[src/rtl/vcmd_pkg.sv]
// Shared types and constants for the SPI command receiver.
// No logic, no latency, no backpressure.
package vcmd_pkg;
  localparam int BYTE_W          = 8;
  localparam int SYNC_STAGES_DEF = 2;
  localparam int CNT_W           = 3;
  localparam int STAT_ERR_BIT    = 7;
  localparam int STAT_CNT_W      = 7;

  typedef enum logic {
    IDLE  = 1'b0,
    SHIFT = 1'b1
  } state_t;
endpackage

[src/rtl/vcmd_spi_rx_if.sv]
// Command-side bundle from the SPI receiver to the command decoder.
// Pulses are single-cycle, no backpressure: the decoder must accept every strobe.
interface vcmd_spi_rx_if;
  logic [7:0] CmdIn;
  logic       CmdRecv;
  logic       CmdRecvInt;
  logic       FrameErr;
  logic       Busy;

  modport master (output CmdIn, output CmdRecv, output CmdRecvInt, output FrameErr, output Busy);
  modport slave  (input  CmdIn, input  CmdRecv, input  CmdRecvInt, input  FrameErr, input  Busy);
endinterface

[src/rtl/vcmd_sync.sv]
// N-flop level synchroniser with a selectable reset value.
// Latency N cycles; no backpressure.
module vcmd_sync #(
  parameter int   N       = 2,
  parameter logic RST_VAL = 1'b0
) (
  input  logic clk,
  input  logic rst_n,
  input  logic d,
  output logic q
);
  logic [N-1:0] chain_q, chain_d;

  always_comb begin
    chain_d = {chain_q[N-2:0], d};
  end

  always_ff @(posedge clk or negedge rst_n) begin
    if (!rst_n) chain_q <= {N{RST_VAL}};
    else        chain_q <= chain_d;
  end

  assign q = chain_q[N-1];
endmodule

[src/rtl/vcmd_spi_rx.sv]
// SPI mode-0 slave byte receiver; CmdRecv/CmdRecvInt land SYNC_STAGES+1 Clk edges after the SCK/CS_n edge is sampled.
// No backpressure. Optional MISO status byte under `VCMD_SPI_MISO_EN.
module vcmd_spi_rx
  import vcmd_pkg::*;
#(
  parameter int SYNC_STAGES = SYNC_STAGES_DEF
) (
  input  logic          Clk,
  input  logic          RstN,
  input  logic          SpiSck,
  input  logic          SpiMosi,
  input  logic          SpiCsN,
  output logic          SpiMiso,
  vcmd_spi_rx_if.master cmd
);
  localparam int SETTLE = SYNC_STAGES + 2;
  localparam int SW     = $clog2(SETTLE + 1);

  logic sck_s, mosi_s, csn_s;

  vcmd_sync #(.N(SYNC_STAGES), .RST_VAL(1'b0)) u_sync_sck  (.clk(Clk), .rst_n(RstN), .d(SpiSck),  .q(sck_s));
  vcmd_sync #(.N(SYNC_STAGES), .RST_VAL(1'b0)) u_sync_mosi (.clk(Clk), .rst_n(RstN), .d(SpiMosi), .q(mosi_s));
  vcmd_sync #(.N(SYNC_STAGES), .RST_VAL(1'b1)) u_sync_csn  (.clk(Clk), .rst_n(RstN), .d(SpiCsN),  .q(csn_s));

  logic sck_h_q, sck_h_d, csn_h_q, csn_h_d;
  logic sck_rise_q, sck_rise_d, cs_rise_q, cs_rise_d, cs_fall_q, cs_fall_d;
  logic mosi_q, mosi_d;
  logic [SW-1:0] settle_q, settle_d;
  logic armed_q, armed_d;

  state_t              state_q, state_d;
  logic [CNT_W-1:0]    cnt_q, cnt_d, cnt_nxt;
  logic [BYTE_W-2:0]   shift_q, shift_d;
  logic [BYTE_W-1:0]   cmd_in_q, cmd_in_d;
  logic                recv_q, recv_d, recv_int_q, recv_int_d;
  logic                ferr_q, ferr_d, busy_q, busy_d;
`ifdef VCMD_SPI_MISO_EN
  logic                sck_fall_q, sck_fall_d;
  logic [STAT_CNT_W-1:0] byte_cnt_q, byte_cnt_d;
  logic [BYTE_W-1:0]   miso_sr_q, miso_sr_d;
`endif

  // Edge detect plus one register stage so the detected event lines up with mosi_q.
  always_comb begin
    sck_h_d    = sck_s;
    csn_h_d    = csn_s;
    sck_rise_d = sck_s & ~sck_h_q;
    cs_rise_d  = csn_s & ~csn_h_q;
    cs_fall_d  = ~csn_s & csn_h_q;
    mosi_d     = mosi_s;
`ifdef VCMD_SPI_MISO_EN
    sck_fall_d = ~sck_s & sck_h_q;
`endif
    // A CS_n already low at reset release must go high once before a frame can start.
    settle_d = settle_q;
    armed_d  = armed_q;
    if (settle_q != SW'(SETTLE)) settle_d = settle_q + SW'(1);
    else if (csn_h_q)            armed_d  = 1'b1;
  end

  always_comb begin
    state_d    = state_q;
    cnt_d      = cnt_q;
    cnt_nxt    = cnt_q;
    shift_d    = shift_q;
    cmd_in_d   = cmd_in_q;
    recv_d     = 1'b0;
    recv_int_d = 1'b0;
    ferr_d     = ferr_q;
    busy_d     = busy_q;
`ifdef VCMD_SPI_MISO_EN
    byte_cnt_d = byte_cnt_q;
    miso_sr_d  = miso_sr_q;
`endif
    case (state_q)
      IDLE: begin
        if (cs_fall_q && armed_q) begin
          state_d = SHIFT;
          cnt_d   = '0;
          ferr_d  = 1'b0;
          busy_d  = 1'b1;
`ifdef VCMD_SPI_MISO_EN
          miso_sr_d  = {ferr_q, byte_cnt_q};
          byte_cnt_d = '0;
`endif
        end
      end
      SHIFT: begin
        if (sck_rise_q) begin
          shift_d = {shift_q[BYTE_W-3:0], mosi_q};
          cnt_nxt = cnt_q + CNT_W'(1);
          if (cnt_q == CNT_W'(7)) begin
            cmd_in_d = {shift_q, mosi_q};
            recv_d   = 1'b1;
`ifdef VCMD_SPI_MISO_EN
            if (byte_cnt_q != {STAT_CNT_W{1'b1}}) byte_cnt_d = byte_cnt_q + STAT_CNT_W'(1);
`endif
          end
        end
`ifdef VCMD_SPI_MISO_EN
        if (sck_fall_q) miso_sr_d = {miso_sr_q[BYTE_W-2:0], 1'b0};
`endif
        cnt_d = cnt_nxt;
        // cnt_nxt already accounts for a byte completing in this same cycle.
        if (cs_rise_q) begin
          recv_int_d = 1'b1;
          busy_d     = 1'b0;
          ferr_d     = (cnt_nxt != '0);
          cnt_d      = '0;
          shift_d    = '0;
          state_d    = IDLE;
        end
      end
      default: state_d = IDLE;
    endcase
  end

  always_ff @(posedge Clk or negedge RstN) begin
    if (!RstN) begin
      sck_h_q    <= 1'b0;
      csn_h_q    <= 1'b1;
      sck_rise_q <= 1'b0;
      cs_rise_q  <= 1'b0;
      cs_fall_q  <= 1'b0;
      mosi_q     <= 1'b0;
      settle_q   <= '0;
      armed_q    <= 1'b0;
      state_q    <= IDLE;
      cnt_q      <= '0;
      shift_q    <= '0;
      cmd_in_q   <= '0;
      recv_q     <= 1'b0;
      recv_int_q <= 1'b0;
      ferr_q     <= 1'b0;
      busy_q     <= 1'b0;
`ifdef VCMD_SPI_MISO_EN
      sck_fall_q <= 1'b0;
      byte_cnt_q <= '0;
      miso_sr_q  <= '0;
`endif
    end else begin
      sck_h_q    <= sck_h_d;
      csn_h_q    <= csn_h_d;
      sck_rise_q <= sck_rise_d;
      cs_rise_q  <= cs_rise_d;
      cs_fall_q  <= cs_fall_d;
      mosi_q     <= mosi_d;
      settle_q   <= settle_d;
      armed_q    <= armed_d;
      state_q    <= state_d;
      cnt_q      <= cnt_d;
      shift_q    <= shift_d;
      cmd_in_q   <= cmd_in_d;
      recv_q     <= recv_d;
      recv_int_q <= recv_int_d;
      ferr_q     <= ferr_d;
      busy_q     <= busy_d;
`ifdef VCMD_SPI_MISO_EN
      sck_fall_q <= sck_fall_d;
      byte_cnt_q <= byte_cnt_d;
      miso_sr_q  <= miso_sr_d;
`endif
    end
  end

  assign cmd.CmdIn      = cmd_in_q;
  assign cmd.CmdRecv    = recv_q;
  assign cmd.CmdRecvInt = recv_int_q;
  assign cmd.FrameErr   = ferr_q;
  assign cmd.Busy       = busy_q;
`ifdef VCMD_SPI_MISO_EN
  assign SpiMiso = miso_sr_q[STAT_ERR_BIT];
`else
  assign SpiMiso = 1'b0;
`endif
endmodule
[src/flat_wrapper.sv]
// flat-port wrapper written by rule: the top's interface ports become plain ports
module vcmd_spi_rx_flat import vcmd_pkg::*;
#(
  parameter int SYNC_STAGES = SYNC_STAGES_DEF
)
  (Clk, RstN, SpiSck, SpiMosi, SpiCsN, SpiMiso, cmd_CmdIn, cmd_CmdRecv, cmd_CmdRecvInt, cmd_FrameErr, cmd_Busy);
  vcmd_spi_rx_if cmd_i ();
  input  logic Clk;
  input  logic RstN;
  input  logic SpiSck;
  input  logic SpiMosi;
  input  logic SpiCsN;
  output logic SpiMiso;
  output wire logic [$bits(cmd_i.CmdIn)-1:0] cmd_CmdIn;
  output wire logic [$bits(cmd_i.CmdRecv)-1:0] cmd_CmdRecv;
  output wire logic [$bits(cmd_i.CmdRecvInt)-1:0] cmd_CmdRecvInt;
  output wire logic [$bits(cmd_i.FrameErr)-1:0] cmd_FrameErr;
  output wire logic [$bits(cmd_i.Busy)-1:0] cmd_Busy;
  assign cmd_CmdIn = cmd_i.CmdIn;
  assign cmd_CmdRecv = cmd_i.CmdRecv;
  assign cmd_CmdRecvInt = cmd_i.CmdRecvInt;
  assign cmd_FrameErr = cmd_i.FrameErr;
  assign cmd_Busy = cmd_i.Busy;
  vcmd_spi_rx #(.SYNC_STAGES(SYNC_STAGES)) u_core (.Clk(Clk), .RstN(RstN), .SpiSck(SpiSck), .SpiMosi(SpiMosi), .SpiCsN(SpiCsN), .SpiMiso(SpiMiso), .cmd(cmd_i));
endmodule
[config.mk]
export PLATFORM = asap7
export DESIGN_NAME = vcmd_spi_rx_flat
export DESIGN_NICKNAME = d
export VERILOG_FILES = /design/src/rtl/vcmd_pkg.sv /design/src/rtl/vcmd_spi_rx_if.sv /design/src/rtl/vcmd_sync.sv /design/src/rtl/vcmd_spi_rx.sv /design/src/flat_wrapper.sv
export SDC_FILE = /design/constraint.sdc
export NUM_CORES = 1
export LEC_CHECK = 0
export ABC_AREA = 1
export BUFFER_PORTS_ARGS = -buffer_cell BUFx2_ASAP7_75t_R
export CAP_MARGIN = 20
export CELL_PAD_IN_SITES_DETAIL_PLACEMENT = 1
export CELL_PAD_IN_SITES_GLOBAL_PLACEMENT = 1
export CORE_ASPECT_RATIO = 2
export CORE_MARGIN = 3
export CORE_UTILIZATION = 40
export CORNER = BC
export DETAILED_ROUTE_END_ITERATION = 8
export PLACE_DENSITY = 0.78
export SLEW_MARGIN = 10
export SYNTH_ARGS = -nofsm -noshare
export SYNTH_HDL_FRONTEND = slang
export SYNTH_SLANG_ARGS = --single-unit
[constraint.sdc]
# times in ps, capacitances in fF
create_clock -name Clk -period 150 [get_ports Clk]
set_input_delay 15 -clock Clk [delete_from_list [all_inputs] [get_ports Clk]]
set_output_delay 15 -clock Clk [all_outputs]
set_load 0.5 [all_outputs]
==> metrics.cfg, run 1 <==
[yosys]
ys_types = 26
synth_area_sq_um = 25.21
netlist_top_cells_area = DFFASRHQNx1 59%, INVx1 6.1%, NOR2x1 5.2%
async_reset_ff_share_pct = 100.0
yosys.area_share.simple_pct = 16.95
synthTopCellsByCount = 39 x DFFASRHQNx1, 35 x INVx1, 15 x NOR2x1
synth_compound_area_share_pct = 12.38
ys.flop_type = DFFASRHQNx1
synth-xor-area-share_pct = 2.545
yosysMostFrequentCell = DFFASRHQNx1
synth_top_area_cell = DFFASRHQNx1
synthAdderAreaFrac_pct = 0
ys_warn_count = 1
synth_top_area_share_pct = 58.65
synth_comb_area_leader = simple AND/OR/NAND/NOR gates
synth-seq-cells = 39
syn_inst = 147
yosysSeqAreaShare_pct = 58.65
avgSynthCellArea_sq_um = 0.1715

[clock_network]
clock_sinks = 39
insertion_delay_ps = 42
htreeDepth = 2
cts_buffer_depth = 2
root_buffer = BUFx4
cts_buffers = 5
cts_tree = done
clk_pin_slew_ps = 17

[global_routing]
grtUsageTotal_pct = 2.718
grt_pass1_vias = 1436
grt_first_pass_wirelength_um = 685
grt_max_degree = 22
grt_overflow = 0

[layout]
multi_input_area_sq_um = 8.092
final.fill_count = 419
n_antenna_cell = 0
nets = 226
drive_above_1_share_pct = 27.48
ff_latch_area_sq_um = 14.78
fin_cells = 302
syn_to_final_growth_pct = 26.14

[die]
initial_core_util_pct = 41.97
die_h_um = 17.23
ios = 18
die-area_sq_um = 200.0
core_sq_um = 60.07
die_w_um = 11.61
rows = 40

[detailed_routing]
drt_iter0_drc = 18
top_layer_used = M5
drc_errors = 0
wl_m3_um = 232
totalWireLength_um = 407
wl_m2_um = 132
wl_m4_um = 28
route.vias.total = 1375
viasPerCell = 4.553
ant_nets = 0
avgRoutedWirePerCell_um = 1.348
dr.pass1.iters = 2

[worst_setup_path]
critPathBufInv = 0
worstSetupStartpointType = flop
crit_slowest_cell = DFFASRHQNx1
worst-path-max-fanout = 9
crit_required_ps = 178
crit_family = simple AND/OR/NAND/NOR gates
crit_start = u_core.cnt_q[0]
r2r-start = u_core.cnt_q[0]
arrival_ps = 176
criticalPathCategory = flop to flop
crit_chain = NOR2x2 > NAND3x2 > NOR3x1 > NOR2x1
slowest_delay_ps = 52
cp-end-kind = flop

[power_and_ir_drop]
power-per-cell-area_nw_per_um2 = 22250
swShare_pct = 35.67
vdd_drop_max_mv = 11.84
seqPwrFrac_pct = 46.0
clkPwrFrac_pct = 32.1
comb_power_share_pct = 22.0
p_switching_mw = 0.2524
p_leak_nw = 12.54
p_int_mw = 0.4552

[place]
gp_routability_congestion = 0.4593
portBuffers = 16
dp_cells = 281
dp_hpwl_um = 319.9

[timing]
fin_crit_sh_pct = 98.33
tightestPinTransition_ps = 60.97
rsz0062_at_grt = true
max_freq_mhz = 6780
slew_viol_final = 0
min_period_ps = 147.5
finalHoldViolCount = 0
finalClockSkew_ps = 2.563
holdWs_ps = 6.208
setup_violations = 0
maxSlewHeadroom_pct = 80.95

[run]
maxCapViolations = 0

[worst_hold_path]
holdCritStartpoint = SpiSck
hp-class = input pin to flop

[outcome]
status = finished, final reports clean

state kept, by name, summed over array words and instances, names as in the netlist:
| signal | count |
|---|---|
| u_core.mosi_q | 1 |
| u_core.cmd.CmdRecvInt | 1 |
| u_core.state_q | 1 |
| u_core.cs_rise_q | 1 |
| u_core.cmd.FrameErr | 1 |
| u_core.u_sync_csn.chain_q | 2 |
| u_core.sck_h_q | 1 |
| u_core.settle_q | 3 |
| u_core.shift_q | 7 |
| u_core.cnt_q | 3 |
| u_core.cmd.CmdRecv | 1 |
| u_core.sck_rise_q | 1 |
| u_core.u_sync_mosi.chain_q | 2 |
| u_core.cmd.Busy | 1 |
| u_core.csn_h_q | 1 |
| u_core.armed_q | 1 |
| u_core.cmd.CmdIn | 8 |
| u_core.cs_fall_q | 1 |
| u_core.u_sync_sck.chain_q | 2 |
cell usage in the layout, fill, tap and decap left out:
| cell type | count |
|---|---|
| AND2x2 | 4 |
| AO21x1 | 1 |
| AO21x2 | 1 |
| AO22x1 | 1 |
| AOI21x1 | 9 |
| BUFx2 | 29 |
| BUFx3 | 6 |
| BUFx4 | 5 |
| DFFASRHQNx1 | 39 |
| INVx1 | 34 |
| INVx2 | 1 |
| INVx3 | 2 |
| NAND2x1 | 2 |
| NAND2x2 | 2 |
| NAND3x2 | 1 |
| NOR2x1 | 15 |
| NOR2x2 | 3 |
| NOR3x1 | 8 |
| OA21x2 | 2 |
| OAI21x1 | 2 |
| OAI22x1 | 9 |
| OR2x2 | 1 |
| OR4x1 | 1 |
| TIEHIx1 | 39 |
| TIELOx1 | 1 |
| XNOR2x2 | 1 |
| XOR2x2 | 3 |
power by group through the flow:
stage	registers [mW]	logic, mW	clock network (mW)
floorplan	0.327	0.139	0
global placement	0.332	0.147	0
detailed placement	0.333	0.149	0
CTS	0.326	0.156	0.233
global route	0.328	0.166	0.244
finish	0.325	0.155	0.227
metal layers:
layer	vias up	GRT usage, %
M4	11	1.464
M6	0	0
M1	551	-
M3	32	6.185
M7	-	0
M2	781	4.233
M5	0	1.262
path summary, 6_finish.rpt:
check	end	slack (ps)	cells past startpoint
min in group asynchronous	u_core.cnt_q[2]	11	4
max in group asynchronous	u_core.u_sync_csn.chain_q[1]	103	4
min	u_core.u_sync_sck.chain_q[0]	6	4
max	u_core.cmd.CmdIn[7]	3	4
min reg2reg	u_core.mosi_q	32	1
max reg2reg	u_core.cmd.CmdIn[7]	3	4
tightest hold or removal path: stages:
cell   delay (ps)
BUFx2          10
BUFx2          12
BUFx2          12
BUFx2          12
timing repair:
| item | CTS | global route |
|---|---|---|
| endpoints found under the hold margin | 21 | 4 |
| setup buffers | 0 | 1 |
| hold buffers | 11 | 1 |
| setup endpoints to repair | 0 | 13 |
| resized for setup | 0 | 2 |
cell type report:
type                            instances  area share (%)
Tap cell                               80           7.336
Multi-Input combinational cell         66           25.45
Clock buffer                            6           1.834
Timing Repair Buffer                   34           8.070
Inverter                               35           4.860
Tie cell                               40           5.502
Sequential cell                        39           46.49
Clock inverter                          2          0.4585
per-stage QoR:
stage               total power [mW]  instance area (sq um)  util, %  setup slack, ps  setup TNS (ps)
floorplan                     0.4668                  26.87        -            11.38               0
global placement              0.4797                  30.03    50.00            5.881               0
detailed placement            0.4824                  30.03    50.00            3.886               0
CTS                           0.7142                  31.57    52.55           0.7712               0
global route                  0.7369                  31.80    52.94           -3.192          -16.75
finish                        0.7075                  31.80    52.94            2.512               0
cell families (layout without fill, tap and decap cells):
family	after synthesis	in the layout
AO/OA/AOI/OAI	25	25
flip-flops	39	39
XOR/XNOR	4	4
other	2	40
buffers and inverters	40	77
AND/OR/NAND/NOR	37	37
(Power assumes the default switching activity.)
==> inputs of run 2 (changes only) <==
REMOVE_ABC_BUFFERS = 1   (was not set)
==> metrics.cfg, run 2 (synthesis gave the netlist of run 1 again) <==
[outcome]
status = finished, final reports clean

[timing]
slew_viol_final = 0  ; unchanged
tns_ps = 0  ; unchanged
maxSlewHeadroom_pct = 80.15  ; -0.80 points
setup_violations = 0  ; unchanged
fin_crit_sh_pct = 97.66  ; -0.67 points
finalHoldViolCount = 0  ; unchanged
tightestPinTransition_ps = 63.53  ; +2.552 ps
max_freq_mhz = 6827  ; +0.69%
finalClockSkew_ps = 2.014  ; -0.5489 ps
rsz0062_at_grt = true
min_period_ps = 146.5  ; -1.004 ps

[die]
die_h_um = 17.23  ; unchanged
ios = 18  ; unchanged
die_w_um = 11.61  ; unchanged
core_sq_um = 60.07  ; unchanged
die-area_sq_um = 200.0  ; unchanged
initial_core_util_pct = 41.97  ; unchanged
rows = 40  ; unchanged

[detailed_routing]
wl_m3_um = 230  ; -0.86%
dr.pass1.iters = 2  ; unchanged
wl_m4_um = 24  ; -14%
drt_iter0_drc = 39  ; +21
drc_errors = 0  ; unchanged
avgRoutedWirePerCell_um = 1.304  ; -3.2%
wl_m2_um = 130  ; -1.5%
ant_nets = 0  ; unchanged
top_layer_used = M5
route.vias.total = 1418  ; +3.1%
viasPerCell = 4.589  ; +0.79%
totalWireLength_um = 403  ; -0.98%

[run]
maxCapViolations = 0  ; unchanged

[power_and_ir_drop]
vdd_drop_max_mv = 15.04  ; +27%
total_power_mw = 0.7848  ; +11%
p_leak_nw = 13.33  ; +6.3%
power-per-cell-area_nw_per_um2 = 24020  ; +8.0%

[place]
gp_routability_congestion = 0.4523  ; -1.5%
dp_hpwl_um = 320.9  ; +0.31%
portBuffers = 16  ; unchanged
dpl-instance-area_sq_um = 30.30  ; +0.87%
dp_cells = 284  ; +1.1%

[clock_network]
postCtsResizedCells = 0  ; unchanged
clk_pin_slew_ps = 17  ; about the same
clock_sinks = 39  ; unchanged
cts_tree = done
htreeDepth = 2  ; unchanged
cts_buffers = 5  ; unchanged
cts_buffer_depth = 2  ; unchanged
insertion_delay_ps = 42  ; about the same
root_buffer = BUFx4

[worst_setup_path]
r2r-start = u_core.cnt_q[0]
worst-path-max-fanout = 8  ; -1
crit_slowest_cell = DFFASRHQNx1
crit_chain = NOR2x2 > NAND2x2 > NOR2x2 > AOI21x1 > NOR2x1
path_common_cell = NOR2x2
arrival_ps = 175  ; about the same
crit_required_ps = 179  ; about the same
slowest_delay_ps = 53  ; about the same
crit_start = u_core.cnt_q[0]
criticalPathCategory = flop to flop
worstSetupStartpointType = flop
cp-end-kind = flop

[layout]
fin_cells = 309  ; +2.3%
drive_above_1_share_pct = 28.38  ; +0.91 points
n_antenna_cell = 0  ; unchanged
final_cell_mix = 39 x DFFASRHQNx1, 39 x TIEHIx1, 35 x INVx1
largest_register_ffs = 8  ; unchanged
syn_to_final_growth_pct = 29.61
nets = 233  ; +3.1%
fin_area_sq_um = 32.67  ; +2.8%

[global_routing]
grt_overflow = 0  ; unchanged
grtUsageTotal_pct = 2.653  ; -0.065 points
grt_first_pass_wirelength_um = 676  ; -1.3%
grt_pass1_vias = 1403  ; -2.3%
grt_max_degree = 16  ; -27%

[worst_hold_path]
hp-class = input pin to flop
holdCritStartpoint = SpiSck

run 2: where the power goes:
group	internal, mW	switching, mW
registers	0.302	0.0207
clock network	0.158	0.129
logic	0.0694	0.106
run 2: repair_timing:
item | in CTS | in global routing
hold endpoints to repair | 18 | 0
cloned | 1 | 0
hold buffers | 12 | 0
pin swaps | 1 | 1
setup buffers | 2 | 2
setup endpoints to repair | 7 | 15
run 2: cell type report:
class	instances	area, sq um
sequential	39	14.78
tie	40	1.750
multi-input combinational	67	8.194
timing repair buffer	40	3.091
tap	80	2.333
clock buffer	7	0.9185
fill	430	27.40
inverter	35	1.531
clock inverter	1	0.07290
run 2: routing by layer:
metal,vias up,global-route usage [%]
M1,567,-
M2,794,4.400
M3,41,5.952
M4,16,1.286
M5,0,1.184
M6,0,0
M7,-,0
run 2: path summary, 6_finish.rpt:
path	cells after the start	slack [ps]	end
max	5	4	u_core.cmd.CmdIn[0]
min	4	6	u_core.u_sync_sck.chain_q[0]
max reg2reg	5	4	u_core.cmd.CmdIn[0]
min reg2reg	1	32	u_core.mosi_q
max in group asynchronous	4	102	u_core.csn_h_q
min in group asynchronous	4	7	u_core.shift_q[3]
run 2: critical path: cells and delay by family (launching register included):
family,cells,cell delay (ps)
flip-flops,1,53
AO/OA/AOI/OAI,1,11
AND/OR/NAND/NOR,4,65
run 2: stage by stage:
stage / util (%) / setup slack, ps / hold slack (ps)
global route: 54.39 / -3.301 / 4.494
floorplan: - / -71.78 / -10.79
CTS: 54.10 / 0.5839 / 4.939
detailed placement: 50.44 / 1.769 / 16.20
finish: 54.39 / 3.517 / 6.256
global placement: 50.44 / 3.254 / 16.10
==> inputs of run 3 (changes only) <==
SKIP_CTS_REPAIR_TIMING = 1   (was not set)
SYNTH_HIERARCHICAL = 1   (was not set)
SYNTH_MINIMUM_KEEP_SIZE = 0   (was not set)
==> metrics.cfg, run 3 <==
[detailed_routing]
dr.pass1.iters = 2  ; unchanged
totalWireLength_um = 401  ; -0.50%
ant_nets = 0  ; unchanged
viasPerCell = 4.487  ; -2.2%
drt_iter0_drc = 35  ; -10%
drc_errors = 0  ; unchanged
route.vias.total = 1373  ; -3.2%
avgRoutedWirePerCell_um = 1.310  ; +0.48%

[power_and_ir_drop]
p_switching_mw = 0.2448  ; -4.3%
clkPwrFrac_pct = 35.5  ; -1.1 points
total_power_mw = 0.7575  ; -3.5%
p_leak_nw = 13.80  ; +3.5%
swShare_pct = 32.32  ; -0.27 points
vdd_drop_max_mv = 14.83  ; -1.4%
power-per-cell-area_nw_per_um2 = 23170  ; -3.5%
seqPwrFrac_pct = 42.9  ; +1.8 points
p_int_mw = 0.5127  ; -3.1%
comb_power_share_pct = 21.5  ; -0.8 points

[run]
maxCapViolations = 0  ; unchanged

[clock_network]
cts_buffers = 5  ; unchanged
cts_tree = done
cts_buffer_depth = 2  ; unchanged
clk_pin_slew_ps = 16  ; about the same
clock_sinks = 39  ; unchanged
insertion_delay_ps = 41  ; about the same
htreeDepth = 2  ; unchanged
root_buffer = BUFx4

[die]
initial_core_util_pct = 41.84  ; -0.12 points
core_sq_um = 60.07  ; unchanged
die_h_um = 17.21  ; about the same
rows = 40  ; unchanged
die_w_um = 11.61  ; about the same
die-area_sq_um = 199.7  ; -0.16%
ios = 18  ; unchanged

[layout]
ff_latch_area_sq_um = 14.78  ; unchanged
fin_cells = 306  ; -0.97%
largest_register_ffs = 8  ; unchanged
final.fill_count = 419  ; -2.6%
syn_to_final_growth_pct = 30.05
final_cell_mix = 39 x DFFASRHQNx1, 39 x TIEHIx1, 30 x BUFx2
nets = 230  ; -1.3%
multi_input_area_sq_um = 8.077  ; -1.4%
n_antenna_cell = 0  ; unchanged
drive_above_1_share_pct = 31.86  ; +3.5 points

[yosys]
ys_warn_count = 36  ; +35
yosysSeqAreaShare_pct = 58.82  ; +0.17 points
netlist_top_cells_area = DFFASRHQNx1 59%, OAI22x1 5.2%, NOR3x1 5.1%
synth-seq-cells = 39  ; unchanged
synth_compound_area_share_pct = 12.35  ; -0.022 points
yosysMostFrequentCell = DFFASRHQNx1
synth_top_area_share_pct = 58.82  ; +0.17 points
ys.flop_type = DFFASRHQNx1
async_reset_ff_share_pct = 100.0  ; unchanged
synth_comb_area_leader = simple AND/OR/NAND/NOR gates
synth-xor-area-share_pct = 2.552  ; +0.0074 points
synthTopCellsByCount = 39 x DFFASRHQNx1, 27 x INVx1, 14 x NOR2x1
synth_top_area_cell = DFFASRHQNx1
synthAdderAreaFrac_pct = 0  ; unchanged
ys_types = 26  ; unchanged
yosys.area_share.simple_pct = 17.23  ; +0.28 points
syn_inst = 148  ; +0.68%
synth_area_sq_um = 25.14  ; -0.29%
avgSynthCellArea_sq_um = 0.1698  ; -0.96%

[global_routing]
grt_max_degree = 22  ; +6
grt_overflow = 0  ; unchanged
grtUsageTotal_pct = 2.508  ; -0.14 points
grt_first_pass_wirelength_um = 641  ; -5.2%
grt_pass1_vias = 1336  ; -4.8%

[worst_setup_path]
criticalPathCategory = flop to flop
worst-path-max-fanout = 5  ; -3
cp-end-kind = flop
worstSetupStartpointType = flop
r2r-start = u_core/cnt_q[0]
arrival_ps = 174  ; about the same
crit_required_ps = 178  ; about the same
crit_start = u_core/cnt_q[0]

[place]
dp_slack_ps = 3.074  ; +1.305 ps
dp_hpwl_um = 316.2  ; -1.5%
gp_routability_congestion = 0.4597  ; +1.6%
dp_cells = 280  ; -1.4%
portBuffers = 16  ; unchanged

[timing]
finalClockSkew_ps = 1.902  ; -0.1126 ps
fin_crit_sh_pct = 97.45  ; -0.21 points
max_freq_mhz = 6841  ; +0.21%
min_period_ps = 146.2  ; -0.3125 ps
setup_violations = 0  ; unchanged
setup_ws_ps = 3.829  ; +0.3125 ps
tightestPinTransition_ps = 59.14  ; -4.388 ps
slew_viol_final = 0  ; unchanged
rsz0062_at_grt = true
finalHoldViolCount = 0  ; unchanged
maxSlewHeadroom_pct = 81.52  ; +1.4 points

[worst_hold_path]
hp-class = input pin to async pin

[outcome]
status = finished, final reports clean

==> run 3: worst paths after layout <==
path / end / slack [ps] / depth (start not counted)
max in group asynchronous: u_core/settle_q[2] / 100 / 5
worst max-delay path: u_core/cmd.CmdIn[3] / 4 / 5
worst min register to register: u_core/u_sync_csn/chain_q[1] / 34 / 1
worst max register to register: u_core/cmd.CmdIn[3] / 4 / 5
worst min-delay path: u_core/u_sync_csn/chain_q[0] / 4 / 4
min in group Clk: u_core/u_sync_mosi/chain_q[0] / 7 / 4
==> run 3: area by class of cell <==
class                   count  share of cell area [%]
flip-flops and latches     39                   45.23
multi-input cells          66                   24.71
tie cells                  40                   5.352
repair buffers             39                   9.590
well taps                  80                   7.136
inverters                  34                   5.129
clock buffers               8                   2.855
==> run 3: worst max-delay path: stages, from the launching register on <==
cell and delay (ps):
DFFASRHQNx1 52, NOR2x2 23, NAND3x2 19, BUFx4f 19
NOR3x1 10, NOR2x1 9
==> run 3: layer usage <==
layer / up-vias / part of all wire, % / track usage, % / routed length [um]
M7: - / 0 / 0 / 0
M6: 0 / 0 / 0 / 0
M5: 0 / 2.2 / 0.9899 / 9
M4: 14 / 6.7 / 1.445 / 27
M3: 34 / 59 / 5.582 / 236
M2: 766 / 32 / 4.147 / 128
M1: 559 / - / - / -
==> run 3: power groups by stage <==
stage	Sequential [mW]	Combinational (mW)	Clock [mW]
after global routing	0.327	0.174	0.286
after CTS	0.327	0.153	0.275
final	0.325	0.163	0.269
after global placement	0.333	0.151	0
after detailed placement	0.334	0.152	0
after floorplan	0.340	0.103	0
==> run 3: kinds of logic (layout without fill, tap and decap cells) <==
family / count (synthesis) / count (layout)
simple gates: 37 / 37
other cells: 5 / 40
flops: 39 / 39
compound gates: 25 / 25
xor+xnor: 4 / 4
buf+inv: 38 / 81
==> run 3: through the flow <==
step / util [%] / area, sq um / setup TNS [ps] / hold slack [ps]
3_5_place_dp: 50.41 / 30.28 / 0 / 16.20
4_1_cts: 51.97 / 31.22 / 0 / -30.23
3_3_place_gp: 50.41 / 30.28 / 0 / 16.10
5_1_grt: 54.42 / 32.69 / -19.25 / 2.524
2_1_floorplan: - / 26.29 / -1047 / -10.79
6_report: 54.42 / 32.69 / 0 / 3.560
